<file path="src/rtl/hit_detector_pkg.sv">
`default_nettype none
// +----------------------------------------------------------------------+
// | whack_pkg : shared sizing for the mole game input path               |
// | Rev 1.0   : initial release                                          |
// +----------------------------------------------------------------------+
package whack_pkg;

  localparam int N_MOLES_DEF         = 4;
  localparam int DEBOUNCE_CYCLES_DEF = 50000;
  localparam int DEBOUNCE_CYCLES_SIM = 4;

  function automatic int idx_width(input int n);
    return (n > 1) ? $clog2(n) : 1;
  endfunction

endpackage
`default_nettype wire

</file>
<file path="src/rtl/hit_detector_if.sv">
`default_nettype none
// +----------------------------------------------------------------------+
// | hit_detector_if : buttons / mole spawner in, clean levels and pulses |
// | Rev 1.0         : initial release                                    |
// +----------------------------------------------------------------------+
interface hit_detector_if
  import whack_pkg::*;
#(
  parameter int N_MOLES = N_MOLES_DEF,
  parameter int IDX_W   = idx_width(N_MOLES)
);
  logic [N_MOLES-1:0] btn;
  logic               enable;
  logic               mole_valid;
  logic [IDX_W-1:0]   mole_idx;
  logic               mole_new;
  logic [N_MOLES-1:0] btn_clean;
  logic               hit;
  logic               miss;

  modport master (
    output btn, enable, mole_valid, mole_idx, mole_new,
    input  btn_clean, hit, miss
  );

  modport slave (
    input  btn, enable, mole_valid, mole_idx, mole_new,
    output btn_clean, hit, miss
  );
endinterface
`default_nettype wire

</file>
<file path="src/rtl/hit_detector_button_debounce.sv">
`default_nettype none
// +----------------------------------------------------------------------+
// | button_debounce : 2-flop sync, stability counter, press-edge pulse   |
// | Rev 1.0         : initial release                                    |
// +----------------------------------------------------------------------+
module button_debounce
  import whack_pkg::*;
#(
  parameter int DEBOUNCE_CYCLES = DEBOUNCE_CYCLES_DEF
) (
  input  logic clk,
  input  logic reset,
  input  logic btn_i,
  output logic clean_o,
  output logic press_o
);
  localparam int CNT_W = $clog2(DEBOUNCE_CYCLES);
  localparam logic [CNT_W-1:0] CNT_LAST = CNT_W'(DEBOUNCE_CYCLES - 1);

  logic             s1_q, s2_q;
  logic             clean_q, clean_d;
  logic             clean_prev_q;
  logic [CNT_W-1:0] cnt_q, cnt_d;

  // Counter only runs while the synchronized level disagrees with clean,
  // and is cleared on acceptance, so it never reaches a wrap.
  always_comb begin
    cnt_d   = '0;
    clean_d = clean_q;
    if (s2_q != clean_q) begin
      if (cnt_q == CNT_LAST) begin
        clean_d = s2_q;
      end else begin
        cnt_d = cnt_q + CNT_W'(1);
      end
    end
  end

  always_ff @(posedge clk) begin
    if (!reset) begin
      s1_q         <= 1'b0;
      s2_q         <= 1'b0;
      cnt_q        <= '0;
      clean_q      <= 1'b0;
      clean_prev_q <= 1'b0;
    end else begin
      s1_q         <= btn_i;
      s2_q         <= s1_q;
      cnt_q        <= cnt_d;
      clean_q      <= clean_d;
      clean_prev_q <= clean_q;
    end
  end

  assign clean_o = clean_q;
  assign press_o = clean_q & ~clean_prev_q;
endmodule
`default_nettype wire

</file>
<file path="src/rtl/hit_detector.sv">
`default_nettype none
// +----------------------------------------------------------------------+
// | hit_detector : debounced presses judged against the visible mole     |
// | Rev 1.0      : initial release                                       |
// +----------------------------------------------------------------------+
module hit_detector
  import whack_pkg::*;
#(
  parameter int N_MOLES         = N_MOLES_DEF,
  parameter int DEBOUNCE_CYCLES = DEBOUNCE_CYCLES_DEF,
  parameter int IDX_W           = idx_width(N_MOLES)
) (
  input  logic           clk,
  input  logic           reset,
  hit_detector_if.slave  bus
);
  logic [N_MOLES-1:0] press;
  logic [N_MOLES-1:0] clean;
  logic               sel_press;
  logic               armed_q, armed_d;
  logic               hit_q, hit_d;
  logic               miss_q, miss_d;

  generate
    for (genvar i = 0; i < N_MOLES; i++) begin : g_btn
      button_debounce #(
        .DEBOUNCE_CYCLES (DEBOUNCE_CYCLES)
      ) u_debounce (
        .clk     (clk),
        .reset   (reset),
        .btn_i   (bus.btn[i]),
        .clean_o (clean[i]),
        .press_o (press[i])
      );
    end
  endgenerate

  always_comb begin
    // An out-of-range index matches no button, so any press becomes a miss.
    sel_press = 1'b0;
    for (int i = 0; i < N_MOLES; i++) begin
      if (int'(bus.mole_idx) == i) sel_press = press[i];
    end

    hit_d   = 1'b0;
    miss_d  = 1'b0;
    armed_d = armed_q;
    if (bus.enable && bus.mole_valid && !bus.mole_new && (|press)) begin
      if (sel_press && armed_q) hit_d  = 1'b1;
      else                      miss_d = 1'b1;
    end

    if (bus.mole_new)                                    armed_d = 1'b1;
    else if (hit_d || !bus.mole_valid || !bus.enable)    armed_d = 1'b0;
  end

  always_ff @(posedge clk) begin
    if (!reset) begin
      armed_q <= 1'b0;
      hit_q   <= 1'b0;
      miss_q  <= 1'b0;
    end else begin
      armed_q <= armed_d;
      hit_q   <= hit_d;
      miss_q  <= miss_d;
    end
  end

  assign bus.btn_clean = clean;
  assign bus.hit       = hit_q;
  assign bus.miss      = miss_q;
endmodule
`default_nettype wire

</file>
<file path="src/flat_wrapper.sv">
// flat-port wrapper written by rule: the top's interface ports become plain ports
module hit_detector_flat import whack_pkg::*;
#(
  parameter int N_MOLES         = N_MOLES_DEF,
  parameter int DEBOUNCE_CYCLES = DEBOUNCE_CYCLES_DEF,
  parameter int IDX_W           = idx_width(N_MOLES)
)
  (clk, reset, bus_btn, bus_enable, bus_mole_valid, bus_mole_idx, bus_mole_new, bus_btn_clean, bus_hit, bus_miss);
  hit_detector_if #(.N_MOLES(N_MOLES), .IDX_W(IDX_W)) bus_i ();
  input  logic clk;
  input  logic reset;
  input wire logic [$bits(bus_i.btn)-1:0] bus_btn;
  input wire logic [$bits(bus_i.enable)-1:0] bus_enable;
  input wire logic [$bits(bus_i.mole_valid)-1:0] bus_mole_valid;
  input wire logic [$bits(bus_i.mole_idx)-1:0] bus_mole_idx;
  input wire logic [$bits(bus_i.mole_new)-1:0] bus_mole_new;
  output wire logic [$bits(bus_i.btn_clean)-1:0] bus_btn_clean;
  output wire logic [$bits(bus_i.hit)-1:0] bus_hit;
  output wire logic [$bits(bus_i.miss)-1:0] bus_miss;
  assign bus_i.btn = bus_btn;
  assign bus_i.enable = bus_enable;
  assign bus_i.mole_valid = bus_mole_valid;
  assign bus_i.mole_idx = bus_mole_idx;
  assign bus_i.mole_new = bus_mole_new;
  assign bus_btn_clean = bus_i.btn_clean;
  assign bus_hit = bus_i.hit;
  assign bus_miss = bus_i.miss;
  hit_detector #(.N_MOLES(N_MOLES), .DEBOUNCE_CYCLES(DEBOUNCE_CYCLES), .IDX_W(IDX_W)) u_core (.clk(clk), .reset(reset), .bus(bus_i));
endmodule
</file>
<file path="config.mk">
export PLATFORM = asap7
export DESIGN_NAME = hit_detector_flat
export DESIGN_NICKNAME = d
export VERILOG_FILES = /design/src/rtl/hit_detector_pkg.sv /design/src/rtl/hit_detector_if.sv /design/src/rtl/hit_detector_button_debounce.sv /design/src/rtl/hit_detector.sv /design/src/flat_wrapper.sv
export SDC_FILE = /design/constraint.sdc
export NUM_CORES = 1
export LEC_CHECK = 0
export ABC_AREA = 0
export BUFFER_PORTS_ARGS = -buffer_cell BUFx2_ASAP7_75t_R
export CAP_MARGIN = 40
export CORE_MARGIN = 1
export CORE_UTILIZATION = 55
export CORNER = TC
export DETAILED_ROUTE_END_ITERATION = 16
export PLACE_DENSITY_LB_ADDON = 0.25
export SYNTH_ARGS = -nofsm -noshare
export SYNTH_HDL_FRONTEND = slang
export SYNTH_HIERARCHICAL = 1
export SYNTH_MINIMUM_KEEP_SIZE = 0
export SYNTH_SLANG_ARGS = --single-unit
</file>
<file path="constraint.sdc">
# times in ps, capacitances in fF
create_clock -name clk -period 240 [get_ports clk]
set_input_delay 48 -clock clk [delete_from_list [all_inputs] [get_ports clk]]
set_output_delay 48 -clock clk [all_outputs]
set_load 2 [all_outputs]
</file>
==> summary.txt, run 1 <==
Outcome
  – Outcome: finished with violations
  – Violated checks: negative setup slack

Yosys
  – Seq/Total Area, Yosys: 44.2%
  – Syn Inst Count: 392
  – Synthesized cell area: 54.8 sq um
  – Largest family of logic cells by synthesized area: simple AND/OR/NAND/NOR gates
  – Share of the synthesized area in the top cell type: 44.2%
  – YS warnings: 37
  – Syn nets: 403
  – Ys async rst share: 0%
  – FF+latch count, synth: 83
  – Cell taking the most area after synthesis: DFFHQNx1
  – Synth top area cells: DFFHQNx1 44%, OR3x1 6.4%, NAND2x1 5.9%
  – Post-synth cell types: 24
  – Synth cell count leaders: 83 x DFFHQNx1, 40 x OR3x1, 37 x NAND2x1, 34 x INVx1
  – Main flop type after synthesis: DFFHQNx1
  – Xor-xnor portion of the synthesized cell area: 4.68%
  – Post-synthesis compound-gate area fraction: 10.1%
  – Count leader, synth: DFFHQNx1
  – Simple-gate share of the synthesized area: 36.1%
  – Adder-cell share of the synthesized area: 0%
  – Avg Cell Area, Syn: 0.140 sq um

Routing
  – First drt pass iteration count: 3
  – Vias: 3634
  – Total length of routed wires: 841 um
  – Residual DRC: 0
  – Routed len/inst: 1.46 um
  – Vias per inst: 6.30
  – DRT antenna net count: 0
  – DR iter-0 viols: 99

Timing
  – Slew HR: 80.4%
  – Final slew viol count: 0
  – Final period util: 103%
  – Count of final setup violators: 13
  – Final worst setup slack: -7.02 ps
  – Min cycle time layout: 247 ps
  – Worst-Margin Slew: 62.7 ps
  – Hold Fails Final Rpt: 0
  – Worst Skew: 5.90 ps
  – Fmax achieved: 4050 MHz
  – RSZ-0062 raised after global routing: yes

Pwr
  – Power Density: 10300 mW/mm^2
  – IR drop worst, VDD: 6.10 mV
  – Lkg Pwr: 74.0 nW

Floorplan
  – Starting density of the core: 56.7%
  – Die ar.: 143 sq um
  – Die Y: 12.0 um
  – # IOs: 17
  – Die span in x: 12.0 um
  – Total core area: 96.6 sq um
  – Row Count: 36

Layout
  – Fin area: 67.4 sq um
  – Finished Layout Cells: 577
  – Nets: 511
  – Synth-to-Final Area Change: 23.1%
  – Ratio of cells with drive above 1 in the final layout: 45.7%
  – Post-layout util: 69.8%
  – Layout fillers: 523
  – Antenna cell count: 0

Placed design
  – Inst Count DP: 544
  – Port bufs: 16
  – GP Congestion: 0.525
  – Post-DP HPWL: 622 um
  – Area post-placement: 63.8 sq um

Setup path
  – Largest delay share family, worst path: simple AND/OR/NAND/NOR gates
  – Crit. End Element: flop
  – Crit Path Max Fanout: 6
  – CP Cell Sequence: OR5x1 > OR4x1 > OR4x1 > AND3x1
  – Critical path class: reg2reg
  – Top cell by count, worst path: OR4x1
  – CP Buf/Inv Count: 0
  – Slowest cell delay on critical path: 68 ps
  – Worst Path Arrival: 313 ps
  – Req. time, crit path: 306 ps
  – Crit path launch type: flop
  – Slowest cell on crit path: OR5x1

Global routing
  – Vias in the first global route: 3563
  – GRT overflow: 0
  – Largest net degree at the start of global routing: 17
  – First-pass GRT wire length: 1.45 mm
  – Tot GR Track Use: 7.37%

CTS
  – Total CTS buffers: 9
  – CTS root buf: BUFx2
  – H-tree level count: 3
  – Clock buffer depth: 2
  – Worst skew pair latency: 66 ps
  – CTS tree: done
  – Num Clock Sinks: 83
  – Clock Pin Slew Worst Setup and Hold Paths: 40 ps

Worst hold path
  – HP Class: in2reg

Flow run
  – Max_cap viols: 0
[stage by stage]
stage | setup WS, ps | hold slack [ps] | TNS (ps) | power, mW
finish | -7.02 | 9.15 | -25.4 | 0.696
global route | -11.7 | 1.84 | -152 | 0.711
CTS | -6.10 | 6.50 | -22.1 | 0.698
detailed placement | -5.78 | 61.4 | -17.2 | 0.448
global placement | -3.77 | 60.6 | -5.27 | 0.448
floorplan | -29.7 | 49.9 | -1434 | 0.440
[worst min-delay path, stage by stage]
cell	delay [ps]
BUFx2	15
BUFx2	17
AND2x2	17
[cells in the final DEF, fill, tap and decap left out, types with 12 or more instances in the layout]
master,netlist,routed
INVx1,34,33
BUFx3,4,79
OAI21x1,20,20
AND3x2,25,25
AND2x4,16,16
OA211x2,12,12
AND2x2,19,19
DFFHQNx1,83,83
AND3x1,21,21
OR3x1,40,38
BUFx2,4,31
XOR2x2,16,16
NAND2x1,37,37
OR4x1,25,25
[final timing paths]
kind | start | endpoint | slack (ps) | cells past startpoint
worst max-delay path | u_core/g_btn[0].u_debounce/cnt_q[0]$_SDFF_PP0_ | u_core/g_btn[0].u_debounce/cnt_q[15]$_SDFF_PP0_ | -7 | 4
worst min-delay path | bus_btn[1] | u_core/g_btn[1].u_debounce/s1_q$_SDFF_PN0_ | 9 | 3
worst max register to register | u_core/g_btn[0].u_debounce/cnt_q[0]$_SDFF_PP0_ | u_core/g_btn[0].u_debounce/cnt_q[15]$_SDFF_PP0_ | -7 | 4
worst min register to register | u_core/g_btn[2].u_debounce/s1_q$_SDFF_PN0_ | u_core/g_btn[2].u_debounce/s2_q$_SDFF_PN0_ | 54 | 2
[logic make-up (layout without fill, tap and decap cells)]
logic type | Yosys count | count (layout)
buffers and inverters | 46 | 159
AND/OR/NAND/NOR | 202 | 202
flip-flops | 83 | 83
AO/OA/AOI/OAI | 45 | 45
XOR/XNOR | 16 | 16
[final cells by class]
type / count / area [sq um] / area share (%)
clock inverter: 2 / 0.146 / 0.216
sequential: 83 / 24.2 / 35.9
timing repair buffer: 109 / 9.83 / 14.6
multi-input combinational: 263 / 28.0 / 41.5
clock buffer: 14 / 1.65 / 2.44
inverter: 34 / 1.50 / 2.23
tap: 72 / 2.10 / 3.11
[state kept, by name, summed over array words and instances, names as in the netlist]
name,cells
u_core/armed_q,1
u_core/bus.hit,1
u_core/bus.miss,1
u_core/g_btn.u_debounce/clean_o,4
u_core/g_btn.u_debounce/clean_prev_q,4
u_core/g_btn.u_debounce/cnt_q,64
u_core/g_btn.u_debounce/s1_q,4
u_core/g_btn.u_debounce/s2_q,4
[layer usage]
layer  vias up  track usage (%)  routed length (um)
M5           0             2.97                  21
M6           0                0                   0
M4          16             1.49                  32
M2        1961             16.1                 360
M3          93             15.3                 427
M1        1564                -                   -
M7           -                0                   0
[power by group]
group / internal [mW] / leakage [nW] / switching [mW] / total (mW)
clock: 0.125 / 2.23 / 0.139 / 0.264
sequential: 0.407 / 18.2 / 0.00147 / 0.409
combinational: 0.0132 / 53.6 / 0.00977 / 0.0230
total: 0.546 / 74.0 / 0.151 / 0.696
[what timing repair did]
item / 4_1_cts / 5_1_grt
endpoints found under the hold margin: 4 / 0
setup endpoints to repair: 33 / 51
hold buffers: 4 / 0
setup buffers: 9 / 4
gates resized for setup: 3 / 8
pin swaps: 17 / 17
No activity file was read; power rests on OpenSTA's default activity.
==> run 2, diff against run 1 <==
--- a/config.mk
+++ b/config.mk
@@ -9,7 +9,7 @@
 export BUFFER_PORTS_ARGS = -buffer_cell BUFx2_ASAP7_75t_R
 export CAP_MARGIN = 40
 export CORE_MARGIN = 1
-export CORE_UTILIZATION = 55
+export CORE_UTILIZATION = 61
 export CORNER = TC
 export DETAILED_ROUTE_END_ITERATION = 16
 export PLACE_DENSITY_LB_ADDON = 0.25
==> constraint.sdc (replaced) <==
# times in ps, capacitances in fF
create_clock -name clk -period 255 [get_ports clk]
set_input_delay 51 -clock clk [delete_from_list [all_inputs] [get_ports clk]]
set_output_delay 51 -clock clk [all_outputs]
set_load 2 [all_outputs]
==> run 2 against run 1 <==
Against the previous run: the flow now finishes without violations; count of clock-buffer cells in the layout decreased by 1; die area decreased by 8.2%; sequential power decreased by 5.9%; worst setup slack improved by 12 ps; clock power decreased by 20%; flip-flop and latch count unchanged; sequential share of layout area increased by 2.7 points; highest routed layer unchanged.
==> summary.txt, run 2 (synthesized netlist as in run 1, its figures left out) <==
CTS
  – Clock Pin Slew Worst Setup and Hold Paths: 38 ps (was 40 ps)
  – Clock buffer depth: 2 (unchanged)
  – H-tree level count: 3 (unchanged)
  – Num Clock Sinks: 83 (unchanged)
  – Total CTS buffers: 9 (unchanged)
  – CTS root buf: BUFx2 (unchanged)
  – CTS tree: done (unchanged)
  – Worst skew pair latency: 67 ps (was 66 ps)

Timing
  – Final slew viol count: 0 (unchanged)
  – Min cycle time layout: 250 ps (was 247 ps)
  – Worst-Margin Slew: 60.0 ps (was 62.7 ps)
  – Count of final setup violators: 0 (was 13)
  – Slew HR: 81.2% (was 80.4%)
  – Hold Fails Final Rpt: 0 (unchanged)
  – Hold slack: 14.9 ps (was 9.15 ps)
  – Final period util: 98.1% (was 103%)
  – RSZ-0062 raised after global routing: no (was yes)
  – Final TNS setup: 0 ps (was -25.4 ps)
  – Worst Skew: 7.92 ps (was 5.90 ps)
  – Fmax achieved: 4000 MHz (was 4050 MHz)

Setup path
  – Slowest cell on crit path: DFFHQNx1 (was OR5x1)
  – R2r setup slk: 5 ps (was -7 ps)
  – Crit Path Max Fanout: 8 (was 6)
  – CP Depth: 5 (was 4)
  – Crit Reg-Reg Startpoint: u_core/g_btn[1].u_debounce/cnt_q[0]$_SDFF_PP0_ (was u_core/g_btn[0].u_debounce/cnt_q[0]$_SDFF_PP0_)
  – Critical path class: reg2reg (unchanged)
  – Worst Path Arrival: 316 ps (was 313 ps)
  – Worst Reg-to-Reg Cells: 5 (was 4)
  – Req. time, crit path: 321 ps (was 306 ps)
  – Crit. Startpoint: u_core/g_btn[1].u_debounce/cnt_q[0]$_SDFF_PP0_ (was u_core/g_btn[0].u_debounce/cnt_q[0]$_SDFF_PP0_)
  – CP Cell Sequence: OR4x1 > OR4x1 > OA211x2 > BUFx3 > AND3x2 (was OR5x1 > OR4x1 > OR4x1 > AND3x1)
  – Largest delay share family, worst path: simple AND/OR/NAND/NOR gates (unchanged)
  – FF-to-FF End: u_core/g_btn[1].u_debounce/cnt_q[11]$_SDFF_PP0_ (was u_core/g_btn[0].u_debounce/cnt_q[15]$_SDFF_PP0_)
  – Top cell by count, worst path: OR4x1 (unchanged)
  – Crit. End Element: flop (unchanged)
  – CP Capture Point: u_core/g_btn[1].u_debounce/cnt_q[11]$_SDFF_PP0_ (was u_core/g_btn[0].u_debounce/cnt_q[15]$_SDFF_PP0_)
  – Crit path launch type: flop (unchanged)
  – CP Buf/Inv Count: 1 (was 0)
  – Slowest cell delay on critical path: 63 ps (was 68 ps)

Layout
  – Most frequent cells in the layout: 83 x DFFHQNx1, 47 x BUFx3, 40 x OR3x1 (was 83 x DFFHQNx1, 79 x BUFx3, 38 x OR3x1)
  – Max FFs per register: 64 (unchanged)
  – FF/Latch Area: 24.2 sq um (unchanged)
  – Ratio of cells with drive above 1 in the final layout: 40.1% (was 45.7%)
  – Layout fillers: 463 (was 523)
  – Nets: 470 (was 511)
  – Antenna cell count: 0 (unchanged)
  – Most flop-heavy register: u_core/g_btn.u_debounce/cnt_q (unchanged)
  – Synth-to-Final Area Change: 14.5% (was 23.1%)
  – Most common cell after layout, fill and taps aside: DFFHQNx1 (unchanged)
  – Area of the multi-input gates: 27.9 sq um (was 28.0 sq um)
  – Fin area: 62.7 sq um (was 67.4 sq um)
  – Finished Layout Cells: 532 (was 577)
  – Post-layout util: 72.3% (was 69.8%)

Worst hold path
  – HP Class: in2reg (unchanged)

Floorplan
  – Die Y: 11.5 um (was 12.0 um)
  – Total core area: 86.8 sq um (was 96.6 sq um)
  – Starting density of the core: 63.1% (was 56.7%)
  – Row Count: 34 (was 36)
  – Die span in x: 11.5 um (was 12.0 um)
  – Die ar.: 132 sq um (was 143 sq um)
  – # IOs: 17 (unchanged)

Routing
  – DRT antenna net count: 0 (unchanged)
  – Vias per inst: 6.46 (was 6.30)
  – Total length of routed wires: 774 um (was 841 um)
  – Routed len/inst: 1.45 um (was 1.46 um)
  – Vias: 3438 (was 3634)
  – Residual DRC: 0 (unchanged)
  – DR iter-0 viols: 77 (was 99)
  – First drt pass iteration count: 4 (was 3)

Placed design
  – Area post-placement: 60.9 sq um (was 63.8 sq um)
  – GP Congestion: 0.530 (was 0.525)
  – Port bufs: 16 (unchanged)
  – Post-DP HPWL: 588 um (was 622 um)
  – Inst Count DP: 511 (was 544)

Pwr
  – Clock Power Share: 34.4% (was 38.0%)
  – Power Density: 9820 mW/mm^2 (was 10300 mW/mm^2)
  – Comb pwr share: 3.1% (was 3.3%)
  – Seq pwr share: 62.5% (was 58.7%)
  – P_int: 0.478 mW (was 0.546 mW)
  – Sw power: 0.138 mW (was 0.151 mW)
  – Sw frac: 22.4% (was 21.6%)
  – IR drop worst, VDD: 3.13 mV (was 6.10 mV)
  – Lkg Pwr: 63.2 nW (was 74.0 nW)

Global routing
  – Largest net degree at the start of global routing: 14 (was 17)
  – Tot GR Track Use: 7.55% (was 7.37%)
  – Vias in the first global route: 3261 (was 3563)
  – First-pass GRT wire length: 1.35 mm (was 1.45 mm)
  – GRT overflow: 0 (unchanged)

Outcome
  – Outcome: complete, no violations (was finished with violations)

Flow run
  – Max_cap viols: 0 (unchanged)
==> run 2: cell types whose count changed in the layout (fill, tap and decap cells not counted), moves of 2 or more <==
cell,before,now
OR3x1,38,40
OR3x2,2,0
BUFx3,79,47
BUFx6f,10,1
==> run 2: final cells by class <==
class | instances | share of cell area (%)
timing repair buffer | 68 | 9.11
tap | 68 | 3.16
clock buffer | 13 | 2.00
multi-input combinational | 263 | 44.4
inverter | 34 | 2.37
clock inverter | 3 | 0.349
sequential | 83 | 38.6
==> run 2: worst min-delay path by stage <==
stage	depth (start not counted)	from	to	slack, ps
final	4	bus_mole_idx[0]	u_core/bus.hit$_SDFF_PN0_	15
after global routing	3	bus_btn[2]	u_core/g_btn[2].u_debounce/s1_q$_SDFF_PN0_	10
after CTS	3	bus_btn[2]	u_core/g_btn[2].u_debounce/s1_q$_SDFF_PN0_	14
after detailed placement	2	u_core/g_btn[1].u_debounce/s1_q$_SDFF_PN0_	u_core/g_btn[1].u_debounce/s2_q$_SDFF_PN0_	61
after global placement	2	u_core/g_btn[1].u_debounce/s1_q$_SDFF_PN0_	u_core/g_btn[1].u_debounce/s2_q$_SDFF_PN0_	61
after floorplan	1	reset	u_core/g_btn[0].u_debounce/clean_o$_SDFFE_PN0P_	53
==> run 2: tightest hold or removal path, stage by stage <==
cell and delay (ps):
BUFx2 14, NOR2x1 10, AOI22x1 14, NOR2x1 10
==> run 2: repair_timing <==
| item | CTS | global route |
|---|---|---|
| hold buffers | 4 | 0 |
| gates resized for setup | 0 | 0 |
| setup buffers | 0 | 1 |
| setup endpoints to repair | 0 | 7 |
| endpoints found under the hold margin | 4 | 0 |
==> run 2: power by group through the flow <==
stage                     registers [mW]  logic (mW)  clock network, mW
final                              0.385      0.0194              0.212
after global placement             0.403      0.0182                  0
after global routing               0.385      0.0204              0.225
after CTS                          0.385      0.0195              0.213
after floorplan                    0.403      0.0106                  0
after detailed placement           0.403      0.0184                  0
==> run 2: per-layer routing <==
metal	wire length (um)	vias to the layer above	part of all wire (%)	track usage (%)
M5	19	0	2.5	2.77
M3	371	116	48	14.5
M1	-	1483	-	-
M6	0	0	0	0
M4	42	18	5.4	1.62
M7	0	-	0	0
M2	340	1821	44	18.0
==> run 2: per-stage QoR <==
stage / setup WS, ps / total power, mW
after floorplan: -14.7 / 0.414
after global placement: 12.5 / 0.421
after detailed placement: 7.29 / 0.421
after CTS: 4.94 / 0.617
after global routing: 0.129 / 0.630
final: 4.96 / 0.616
